## config.mk

```make
export PLATFORM = asap7
export DESIGN_NAME = obi_mem_responder_flat
export DESIGN_NICKNAME = d
export VERILOG_FILES = /design/src/rtl/obi_resp_pkg.sv /design/src/rtl/obi_mem_responder_if.sv /design/src/rtl/obi_resp_fifo.sv /design/src/rtl/obi_mem_responder.sv /design/src/flat_wrapper.sv
export SDC_FILE = /design/constraint.sdc
export NUM_CORES = 2
export LEC_CHECK = 0
export BUFFER_PORTS_ARGS = -buffer_cell BUFx2_ASAP7_75t_R
export CELL_PAD_IN_SITES_DETAIL_PLACEMENT = 0
export CELL_PAD_IN_SITES_GLOBAL_PLACEMENT = 1
export CORE_ASPECT_RATIO = 1.4
export CORE_MARGIN = 1
export CORE_UTILIZATION = 50
export CORNER = BC
export DETAILED_ROUTE_END_ITERATION = 6
export PLACE_DENSITY = 0.85
export SYNTH_ARGS = -nofsm -noshare
export SYNTH_HDL_FRONTEND = slang
export SYNTH_SLANG_ARGS = --single-unit
```

## constraint.sdc

```tcl
# times in ps, capacitances in fF
create_clock -name clock -period 1590 [get_ports clock]
set_input_delay 159 -clock clock [delete_from_list [all_inputs] [get_ports clock]]
set_output_delay 159 -clock clock [all_outputs]
set_load 1 [all_outputs]
```

## src/rtl/obi_resp_pkg.sv

```systemverilog
// Shared types and helpers for the OBI memory responder.
package obi_resp_pkg;

    // One queued response; writes carry zero data.
    typedef struct packed {
        logic [31:0] rdata;
    } obi_resp_t;

    // Replace the byte lanes of old_word selected by be with those of new_word.
    function automatic logic [31:0] be_merge(input logic [31:0] old_word,
                                             input logic [31:0] new_word,
                                             input logic [3:0]  be);
        logic [31:0] merged;
        merged = old_word;
        for (int k = 0; k < 4; k++) begin
            if (be[k]) begin
                merged[8*k +: 8] = new_word[8*k +: 8];
            end
        end
        return merged;
    endfunction

endpackage

```

## src/rtl/obi_mem_responder_if.sv

```systemverilog
// OBI-style request/response bus between an initiator and the memory responder.
interface obi_mem_responder_if ();

    logic        req_i;
    logic        gnt_o;
    logic [31:0] addr_i;
    logic        we_i;
    logic [3:0]  be_i;
    logic [31:0] wdata_i;
    logic        rvalid_o;
    logic [31:0] rdata_o;

    // Initiator side: drives the request, observes grant and response.
    modport master (
        output req_i,
        output addr_i,
        output we_i,
        output be_i,
        output wdata_i,
        input  gnt_o,
        input  rvalid_o,
        input  rdata_o
    );

    // Responder side: observes the request, drives grant and response.
    modport slave (
        input  req_i,
        input  addr_i,
        input  we_i,
        input  be_i,
        input  wdata_i,
        output gnt_o,
        output rvalid_o,
        output rdata_o
    );

endinterface

```

## src/rtl/obi_resp_fifo.sv

```systemverilog
// In-order response queue; one entry per granted-but-unanswered transaction.
module obi_resp_fifo
    import obi_resp_pkg::*;
#(
    parameter int unsigned Depth = 2
) (
    input  logic                         clock,
    input  logic                         reset,
    input  logic                         push_i,
    input  obi_resp_t                    push_data_i,
    input  logic                         pop_i,
    output obi_resp_t                    head_o,
    output logic                         full_o,
    output logic                         empty_o,
    output logic [$clog2(Depth+1)-1:0]   count_o
);

    localparam int unsigned PtrW = (Depth > 1) ? $clog2(Depth) : 1;
    localparam int unsigned CntW = $clog2(Depth + 1);
    localparam logic [PtrW-1:0] LastPtr = PtrW'(Depth - 1);
    localparam logic [CntW-1:0] FullCnt = CntW'(Depth);

    obi_resp_t       store_q [Depth];
    logic [PtrW-1:0] wr_ptr_q, wr_ptr_d;
    logic [PtrW-1:0] rd_ptr_q, rd_ptr_d;
    logic [CntW-1:0] count_q, count_d;
    logic            push_ok, pop_ok;

    assign full_o  = (count_q == FullCnt);
    assign empty_o = (count_q == '0);
    assign push_ok = push_i && !full_o;
    assign pop_ok  = pop_i && !empty_o;
    assign head_o  = store_q[rd_ptr_q];
    assign count_o = count_q;

    // Next-state for pointers (wrapping at Depth, which need not be a power of two) and count.
    always_comb begin
        wr_ptr_d = wr_ptr_q;
        rd_ptr_d = rd_ptr_q;
        count_d  = count_q;
        if (push_ok) begin
            wr_ptr_d = (wr_ptr_q == LastPtr) ? '0 : wr_ptr_q + 1'b1;
        end
        if (pop_ok) begin
            rd_ptr_d = (rd_ptr_q == LastPtr) ? '0 : rd_ptr_q + 1'b1;
        end
        case ({push_ok, pop_ok})
            2'b10:   count_d = count_q + 1'b1;
            2'b01:   count_d = count_q - 1'b1;
            default: count_d = count_q;
        endcase
    end

    // Pointer and occupancy registers.
    always_ff @(posedge clock or posedge reset) begin
        if (reset) begin
            wr_ptr_q <= '0;
            rd_ptr_q <= '0;
            count_q  <= '0;
        end else begin
            wr_ptr_q <= wr_ptr_d;
            rd_ptr_q <= rd_ptr_d;
            count_q  <= count_d;
        end
    end

    // Entry storage, written at the tail on push.
    always_ff @(posedge clock or posedge reset) begin
        if (reset) begin
            for (int i = 0; i < int'(Depth); i++) begin
                store_q[i] <= '0;
            end
        end else if (push_ok) begin
            store_q[wr_ptr_q] <= push_data_i;
        end
    end

    // Pushes and pops are gated upstream; hitting either means a wiring bug.
    push_not_full: assert property (@(posedge clock) disable iff (reset) push_i |-> !full_o);
    pop_not_empty: assert property (@(posedge clock) disable iff (reset) pop_i |-> !empty_o);

endmodule

```

## src/rtl/obi_mem_responder.sv

```systemverilog
// Memory-side OBI responder: grants requests, executes them on a word memory,
// answers in order through a response FIFO and flags initiator protocol violations.
module obi_mem_responder
    import obi_resp_pkg::*;
#(
    parameter int unsigned MEM_WORDS       = 16,
    parameter int unsigned MAX_OUTSTANDING = 2
) (
    input  logic                                 clock,
    input  logic                                 reset,
    obi_mem_responder_if.slave                   bus,
    input  logic                                 gnt_stall_i,
    input  logic                                 rvalid_stall_i,
    output logic [$clog2(MAX_OUTSTANDING+1)-1:0] outstanding_o,
    output logic                                 proto_err_o
);

    localparam int unsigned IdxW = $clog2(MEM_WORDS);

    logic [31:0]     mem_q [MEM_WORDS];
    logic [IdxW-1:0] word_idx;
    logic [31:0]     cur_word;

    logic      gnt;
    logic      rvalid;
    logic      fifo_full;
    logic      fifo_empty;
    obi_resp_t push_resp;
    obi_resp_t head_resp;

    logic        pend_q, pend_d;
    logic [31:0] hold_addr_q;
    logic        hold_we_q;
    logic [3:0]  hold_be_q;
    logic [31:0] hold_wdata_q;
    logic        held_changed;
    logic        proto_err_q, proto_err_d;

    // Upper and lower address bits are dropped, so addresses wrap modulo MEM_WORDS.
    assign word_idx = bus.addr_i[2 +: IdxW];
    assign cur_word = mem_q[word_idx];

    // fifo_full comes from the registered count, so a pop this cycle frees no slot yet.
    assign gnt       = bus.req_i && !gnt_stall_i && !fifo_full;
    assign bus.gnt_o = gnt;

    // Reads capture the word as it stands before this cycle's write.
    assign push_resp.rdata = bus.we_i ? 32'h0 : cur_word;

    assign rvalid       = !fifo_empty && !rvalid_stall_i;
    assign bus.rvalid_o = rvalid;
    assign bus.rdata_o  = rvalid ? head_resp.rdata : 32'h0;

    assign proto_err_o = proto_err_q;

    obi_resp_fifo #(
        .Depth (MAX_OUTSTANDING)
    ) u_resp_fifo (
        .clock       (clock),
        .reset       (reset),
        .push_i      (gnt),
        .push_data_i (push_resp),
        .pop_i       (rvalid),
        .head_o      (head_resp),
        .full_o      (fifo_full),
        .empty_o     (fifo_empty),
        .count_o     (outstanding_o)
    );

    // Word memory: byte-merged write on a granted write request.
    always_ff @(posedge clock or posedge reset) begin
        if (reset) begin
            for (int i = 0; i < int'(MEM_WORDS); i++) begin
                mem_q[i] <= '0;
            end
        end else if (gnt && bus.we_i) begin
            mem_q[word_idx] <= be_merge(cur_word, bus.wdata_i, bus.be_i);
        end
    end

    // Checker next-state: an ungranted request must be repeated unchanged next cycle.
    always_comb begin
        held_changed = (bus.addr_i != hold_addr_q) || (bus.we_i != hold_we_q) ||
                       (bus.be_i != hold_be_q) || (bus.wdata_i != hold_wdata_q);
        pend_d       = bus.req_i && !gnt;
        proto_err_d  = proto_err_q;
        if (pend_q && (!bus.req_i || held_changed)) begin
            proto_err_d = 1'b1;
        end
    end

    // Checker state: pending flag, captured request fields and the sticky error.
    always_ff @(posedge clock or posedge reset) begin
        if (reset) begin
            pend_q       <= 1'b0;
            hold_addr_q  <= '0;
            hold_we_q    <= 1'b0;
            hold_be_q    <= '0;
            hold_wdata_q <= '0;
            proto_err_q  <= 1'b0;
        end else begin
            pend_q      <= pend_d;
            proto_err_q <= proto_err_d;
            if (pend_d) begin
                hold_addr_q  <= bus.addr_i;
                hold_we_q    <= bus.we_i;
                hold_be_q    <= bus.be_i;
                hold_wdata_q <= bus.wdata_i;
            end
        end
    end

endmodule

```

## src/flat_wrapper.sv

```systemverilog
// flat-port wrapper written by rule: the top's interface ports become plain ports
module obi_mem_responder_flat import obi_resp_pkg::*;
#(
    parameter int unsigned MEM_WORDS       = 16,
    parameter int unsigned MAX_OUTSTANDING = 2
)
  (clock, reset, gnt_stall_i, rvalid_stall_i, outstanding_o, proto_err_o, bus_req_i, bus_addr_i, bus_we_i, bus_be_i, bus_wdata_i, bus_gnt_o, bus_rvalid_o, bus_rdata_o);
  obi_mem_responder_if bus_i ();
  input  logic clock;
  input  logic reset;
  input  logic gnt_stall_i;
  input  logic rvalid_stall_i;
  output logic [$clog2(MAX_OUTSTANDING+1)-1:0] outstanding_o;
  output logic proto_err_o;
  input wire logic [$bits(bus_i.req_i)-1:0] bus_req_i;
  input wire logic [$bits(bus_i.addr_i)-1:0] bus_addr_i;
  input wire logic [$bits(bus_i.we_i)-1:0] bus_we_i;
  input wire logic [$bits(bus_i.be_i)-1:0] bus_be_i;
  input wire logic [$bits(bus_i.wdata_i)-1:0] bus_wdata_i;
  output wire logic [$bits(bus_i.gnt_o)-1:0] bus_gnt_o;
  output wire logic [$bits(bus_i.rvalid_o)-1:0] bus_rvalid_o;
  output wire logic [$bits(bus_i.rdata_o)-1:0] bus_rdata_o;
  assign bus_i.req_i = bus_req_i;
  assign bus_i.addr_i = bus_addr_i;
  assign bus_i.we_i = bus_we_i;
  assign bus_i.be_i = bus_be_i;
  assign bus_i.wdata_i = bus_wdata_i;
  assign bus_gnt_o = bus_i.gnt_o;
  assign bus_rvalid_o = bus_i.rvalid_o;
  assign bus_rdata_o = bus_i.rdata_o;
  obi_mem_responder #(.MEM_WORDS(MEM_WORDS), .MAX_OUTSTANDING(MAX_OUTSTANDING)) u_core (.clock(clock), .reset(reset), .bus(bus_i), .gnt_stall_i(gnt_stall_i), .rvalid_stall_i(rvalid_stall_i), .outstanding_o(outstanding_o), .proto_err_o(proto_err_o));
endmodule
```

; Word level (Yosys, flattened, before mapping)
; Cells that the tools add are included.
[word_totals]
reg_bits = 651
input_bits = 74
output_inout_bits = 37
wordCells = 93
[op_classes]
add_sub_neg = 4
n_lt_le_gt_ge = 5
eq_ne = 7
mux = 25
bitwise = 3
n_reduce_logical = 22
[op_table]
columns = operator, n
row1 = bitwise mux 512 bit, 1
row2 = two-way mux 32 bit, 9
row3 = binary-select mux 32 bit (select 4 bit), 1
row4 = demux 32 bit (select 4 bit), 1
row5 = bitwise mux 64 bit, 1
row6 = two-way mux 8 bit, 8
row7 = inequality test 32 bit, 2
row8 = demux 32 bit (select 1 bit), 1
row9 = logical AND 1 bit, 10
row10 = zero test 1 bit, 6
row11 = "greater-or-equal comparator 5 bit, second input constant", 1
row12 = "less-than comparator 5 x 1 -> 1 bit, second input constant", 1
row13 = inverter 4 -> 5 bit, 1
row14 = "== test 2 bit, second input constant", 2
row15 = "greater-or-equal comparator 2 bit, second input constant", 2
row16 = logical OR 1 bit, 4
row17 = inequality test 4 bit, 1
row18 = inverter 1 -> 2 bit, 2
row19 = case mux 2 bit (2 select lines), 1
row20 = "adder 1 bit, second input constant", 2
row21 = "adder 2 x 1 -> 2 bit, second input constant", 1
row22 = "== test 2 x 1 -> 1 bit, second input constant", 1
row23 = zero test 2 bit, 1
row24 = "less-than comparator 2 x 1 -> 1 bit, second input constant", 1
row25 = 4 further kinds, 5

; Logic depth before layout (Yosys ltp)
[depth]
ltp_word = 7
mapped_depth = 9
ltp_nobuf = 5

; By module
; From an unflattened synthesis, not the netlist that was laid out.
[hier_totals]
hier_cells = 3460
area_unflattened_um2 = 501.479
[modules_own_cells]
columns = mod, n_inst, cells_each, area_per_inst_um2, seq_area_each_um2
row1 = obi_mem_responder, 1, 3122, 450.741, 221.004
row2 = obi_resp_fifo, 1, 338, 50.738, 25.777

; Least setup slack after synthesis
; Ideal clock, no wire load.
[synth_timing]
kind = input -> output
startpoint = input port gnt_stall_i
endpoint = output port bus_gnt_o
arrival_ps = 241.6
t_required_ps = 1431.0
path_slack_ps = 1189.4
path_stages = 4
n_path_buf = 2
cell_sequence = INVx1 -> OA211x2 -> BUFx2 -> BUFx2
[synth_between]
elab_chain_cells = 3
[synth_lines]
columns = element, line
row1 = start: declaration, flat_wrapper.sv:11  ; input logic gnt_stall_i;
row2 = zero test 1 bit, obi_mem_responder.sv:44  ; assign gnt = bus.req_i && !gnt_stall_i && !fifo_full;
row3 = logical AND 1 bit (2 in a row), obi_mem_responder.sv:44
row4 = end: declaration, flat_wrapper.sv:20  ; output wire logic [$bits(bus_i.gnt_o)-1:0] bus_gnt_o;
; No other way between the ends.

; Worst setup path after layout
[layout_timing]
startpoint = input port bus_addr_i[3]
endpoint = register u_core.mem_q[65] in the netlist's numbering
[layout_between]
elab_chain_cells = 7
elab_cells_between_ends = 12
cone_classes = order compare (2) / mux (8) / bitwise (1) / reduce/logical (1)
[layout_lines]
columns = element, line
row1 = start: declaration, flat_wrapper.sv:16  ; input wire logic [$bits(bus_i.addr_i)-1:0] bus_addr_i;
row2 = inverter 4 -> 5 bit (implied by the code) *, "obi_mem_responder.sv:41, obi_mem_responder.sv:77"
row3 = binary-select mux 32 bit (select 4 bit), obi_mem_responder.sv:41  ; assign cur_word = mem_q[word_idx];
row4 = two-way mux 32 bit (implied by the code) (2 in a row), obi_mem_responder.sv:41
row5 = two-way mux 8 bit, obi_resp_pkg.sv:16  ; if (be[k]) begin
row6 = two-way mux 8 bit, obi_mem_responder.sv:76  ; end else if (gnt && bus.we_i) begin
row7 = bitwise mux 512 bit *, obi_mem_responder.sv:77  ; mem_q[word_idx] <= be_merge(cur_word, bus.wdata_i, bus.be_i);
row8 = end signal: indexed assignment, obi_mem_responder.sv:77
row9 = end: declaration, obi_mem_responder.sv:20  ; logic [31:0] mem_q [MEM_WORDS];
; Mark *: on every way between the ends. The rest lies on a longest branch, timed or not. The select of a mux whose other input is x is not followed.
; A chain may end at the register's enable or synchronous reset.

==> results.md <==
Status:
- The flow ran to the end, but the final reports show violations.
- The checks that failed: max-slew violations.

Clock tree:
- The number of setup buffers added after CTS is 0.
- Clock-pin slew was measured on the worst setup and hold paths at 15 ps.
- Once the clock tree was built, the resizer swapped 0 gates to a different size.
- The number of buffers on the longest clock path is 3.
- The clock reaches the later pin of the worst-skew pair after 82 ps.
- In this run, post-CTS hold repair placed 0 buffers.
- The depth of the CTS H-tree is 1.
- The count of clock tree sinks is 651.
- The clock tree from TritonCTS is done.
- The clock buffer count from CTS is 31.
- The tree is rooted in a BUFx8_ASAP7_75t_R.

Timing:
- The final total negative setup slack is 0 ps.
- The part of the cycle the worst path needs is 32.0%.
- The worst setup skew after layout is 9.32 ps.
- Setup violations remaining at the end of the flow were counted as 0.
- The final number of max-transition violations is 60.
- The final critical path time including I/O delays and setup is 509 ps.
- Setup repair after global routing left no endpoint under its margin.
- For the pin with the worst max-slew slack, the measured transition is 342 ps.
- Timing would allow up to 1960 MHz.
- In this run the tightest slew margin relative to its limit is -6.72%.
- The hold violation total from the final report is 0.

Placed design:
- The placed instances occupy a cell area of 559 um2.
- The wire-length estimate of the detail-placed layout is 8150 um.
- The congestion estimate from routability-driven global placement came to 0.571.
- Buffers placed on the I/O ports in this run total 110.

Detailed routing:
- The first detailed-routing pass took 4 iterations.
- The M4 wire length is 1870 um.
- Dividing the detail-routed wire length by the instance count gives 3.04 um.
- The detail route stage leaves a number of antenna-violating nets equal to 0.
- In the routed design, unresolved DRC markers number 0.
- Summed over all nets, wire length on M3 after detailed routing comes to 7250 um.
- After detailed routing, the number of vias per cell comes to 8.19.
- For this block, wires on M2 add up to 4460 um.
- Summed over all layers, the routed wires come to 13900 um.
- The first routing iteration left 1172 violations.
- The total number of vias is 37512.

Floorplanning:
- The height of the die is 40.8 um.
- In this run the standard cell core region covers 1070 um2.
- The number of cell rows is 143.
- The initial core utilization is 50.3%.
- The die area is 1210 um2.
- The I/O pin count is 111.
- The horizontal die dimension is 29.7 um.

Critical path:
- The critical-path maximum fanout is 132.
- Walking the worst path, the cells encountered are BUFx8, BUFx6f, BUFx6f, OA211x2, OA33x2, AO21x2, AO22x1.
- The kind of end point of the critical path is a flop.
- The family with the most delay on the worst path is compound AO/OA/AOI/OAI gates.
- The critical path startpoint category is an input pin.
- The number of buffers and inverters on the critical path is 3.
- The type of the worst setup path is in2reg.
- The largest stage delay on the critical path is 65 ps.
- Counting stages on the worst path, the most repeated cell is BUFx6f_ASAP7_75t_R.
- The critical path arrival is 579 ps.
- At the worst endpoint, the required time is 1659 ps.
- The critical-path cell with the highest stage delay is OA211x2_ASAP7_75t_R.

Min path:
- The path category of the worst min-delay check is reg2reg.

Finish:
- Summing all flip-flop and latch instances after layout gives 247 um2.
- The fraction of final layout cells with drive strength greater than 1 is 36.6%.
- The filler cell count in the final layout is 5420.
- Leaving out fill and tap cells, the most frequent cells in the layout are DFFASRHQNx1_ASAP7_75t_R, TIEHIx1_ASAP7_75t_R, INVx1_ASAP7_75t_R.
- Summing all multi-input logic gate instances after layout gives 235 um2.
- In the final design database the tool counted 4273 nets.
- The number of diodes added for antenna fixing is 0.
- After routing the design area is 572 um2.
- From synthesis to final layout, the design area changed by 6.55%.

Synth:
- Of the synthesized area, sequential elements account for 45.9%.
- The count of state elements after synthesis is 651.
- Averaged over all synthesized cells, the footprint is 0.146 um2.
- The area of the mapped netlist is 537 um2.
- The number of different library cells used by synthesis comes to 34.
- The number of warning messages in the yosys log is 1.
- Synthesis produced a netlist whose cell count is 3685.

Global routing:
- Summed over all layers, the global routing overflow is 0.
- The number of global-route vias before repair is 32117.
- The all-layer global routing usage is 13.4%.
- The first global-routing pass estimated 20100 um of wire.
- Entering global routing, the biggest net connects 133 pins.

Power and ir drop:
- The worst-case IR drop observed on VDD is 1.24 mV.
- In this run the static leakage power is 267 nW.
- The power per standard cell area is 2910 nW/um2.

Job:
- The count of max-cap constraint violations is 0.
-- where the power goes --
part | switching (mW) | leakage [nW] | internal (mW)
sequential | 0.0904 | 70.2 | 0.654
clock | 0.217 | 12.9 | 0.227
combinational | 0.235 | 184 | 0.240
total | 0.542 | 267 | 1.12
-- final cells by class --
type	instances	share of cell area (%)
flip-flops and latches	651	43.1
multi-input cells	2117	41.1
tie cells	651	4.98
inverters	601	4.60
clock buffers	49	2.21
repair buffers	146	2.04
well taps	358	1.82
clock inverters	8	0.117
-- sequential cells by signal (all words and copies together), names as in the netlist, 2 cells and up --
| name | cells |
|---|---|
| u_core.mem_q | 512 |
| u_core.u_resp_fifo.store_q | 64 |
| u_core.u_resp_fifo.count_o | 2 |
| u_core.hold_wdata_q | 32 |
| u_core.hold_be_q | 4 |
| u_core.hold_addr_q | 32 |
-- worst paths after layout --
| kind | endpoint | cells after the start | slack, ps | from |
|---|---|---|---|---|
| hold / removal | u_core.u_resp_fifo.store_q[18]$_DFFE_PP0P_ | 1 | 39 | u_core.u_resp_fifo.store_q[18]$_DFFE_PP0P_ |
| min in group asynchronous | u_core.u_resp_fifo.store_q[47]$_DFFE_PP0P_ | 2 | 113 | reset |
| hold reg to reg | u_core.u_resp_fifo.store_q[18]$_DFFE_PP0P_ | 1 | 39 | u_core.u_resp_fifo.store_q[18]$_DFFE_PP0P_ |
| max in group asynchronous | u_core.hold_addr_q[30]$_DFFE_PP0P_ | 5 | 1158 | reset |
| setup / recovery | u_core.mem_q[65]$_DFFE_PP0P_ | 7 | 1081 | bus_addr_i[3] |
| setup reg to reg | u_core.hold_wdata_q[21]$_DFFE_PP0P_ | 5 | 1229 | u_core.u_resp_fifo.count_o[0]$_DFFE_PP0P_ |
-- Yosys cell counts, drive strengths merged --
library cell  number  area (um2)
OAI21              1       0.117
NAND2            436        38.1
DFFASRHQN        651         247
XNOR2             39        6.25
AND5              16        1.87
OAI22             74        10.8
AND3               1      0.0875
INV              601        26.3
OA211            289        33.7
OR4               15        1.53
AO22             519        72.8
AND2             519        45.5
AO221             10        1.46
AOI211             1       0.175
NOR2               8       0.816
BUF              315        28.8
OA33              64        9.33
AND4               4       0.408
OA21              71        7.25
OR3                7       0.612
OR2                2       0.175
TIEHI              1      0.0437
AO21              37        3.70
OR5                4       0.467
-- cell families (layout without fill, tap and decap cells) --
group / after synthesis / in the layout / share of synthesized area [%]
AO/OA/AOI/OAI: 1066 / 1066 / 25.9
XOR/XNOR: 39 / 39 / 1.16
AND/OR/NAND/NOR: 1012 / 1012 / 16.7
other: 1 / 651 / 0.00814
flip-flops: 651 / 651 / 45.9
buffers and inverters: 916 / 804 / 10.3
-- stage by stage --
stage	worst slack, ps	utilization [%]	hold slack [ps]	power, mW	instances
finish	1081	53.6	38.8	1.66	4581
global route	1091	53.6	39.7	1.71	4581
CTS	1104	53.6	39.0	1.66	4581
detailed placement	1079	52.4	38.8	1.22	4524
global placement	1075	52.4	38.3	1.22	4524
floorplan	175	-	37.4	1.18	4335
-- per-layer routing --
layer	global-route usage (%)	part of all wire, %	up-vias
M6	0	0	0
M1	-	-	12804
M5	2.29	2.4	2
M2	30.6	32	21460
M3	29.5	52	3017
M4	3.06	13	229
M7	0	0	-
(Power assumes the default switching activity.)
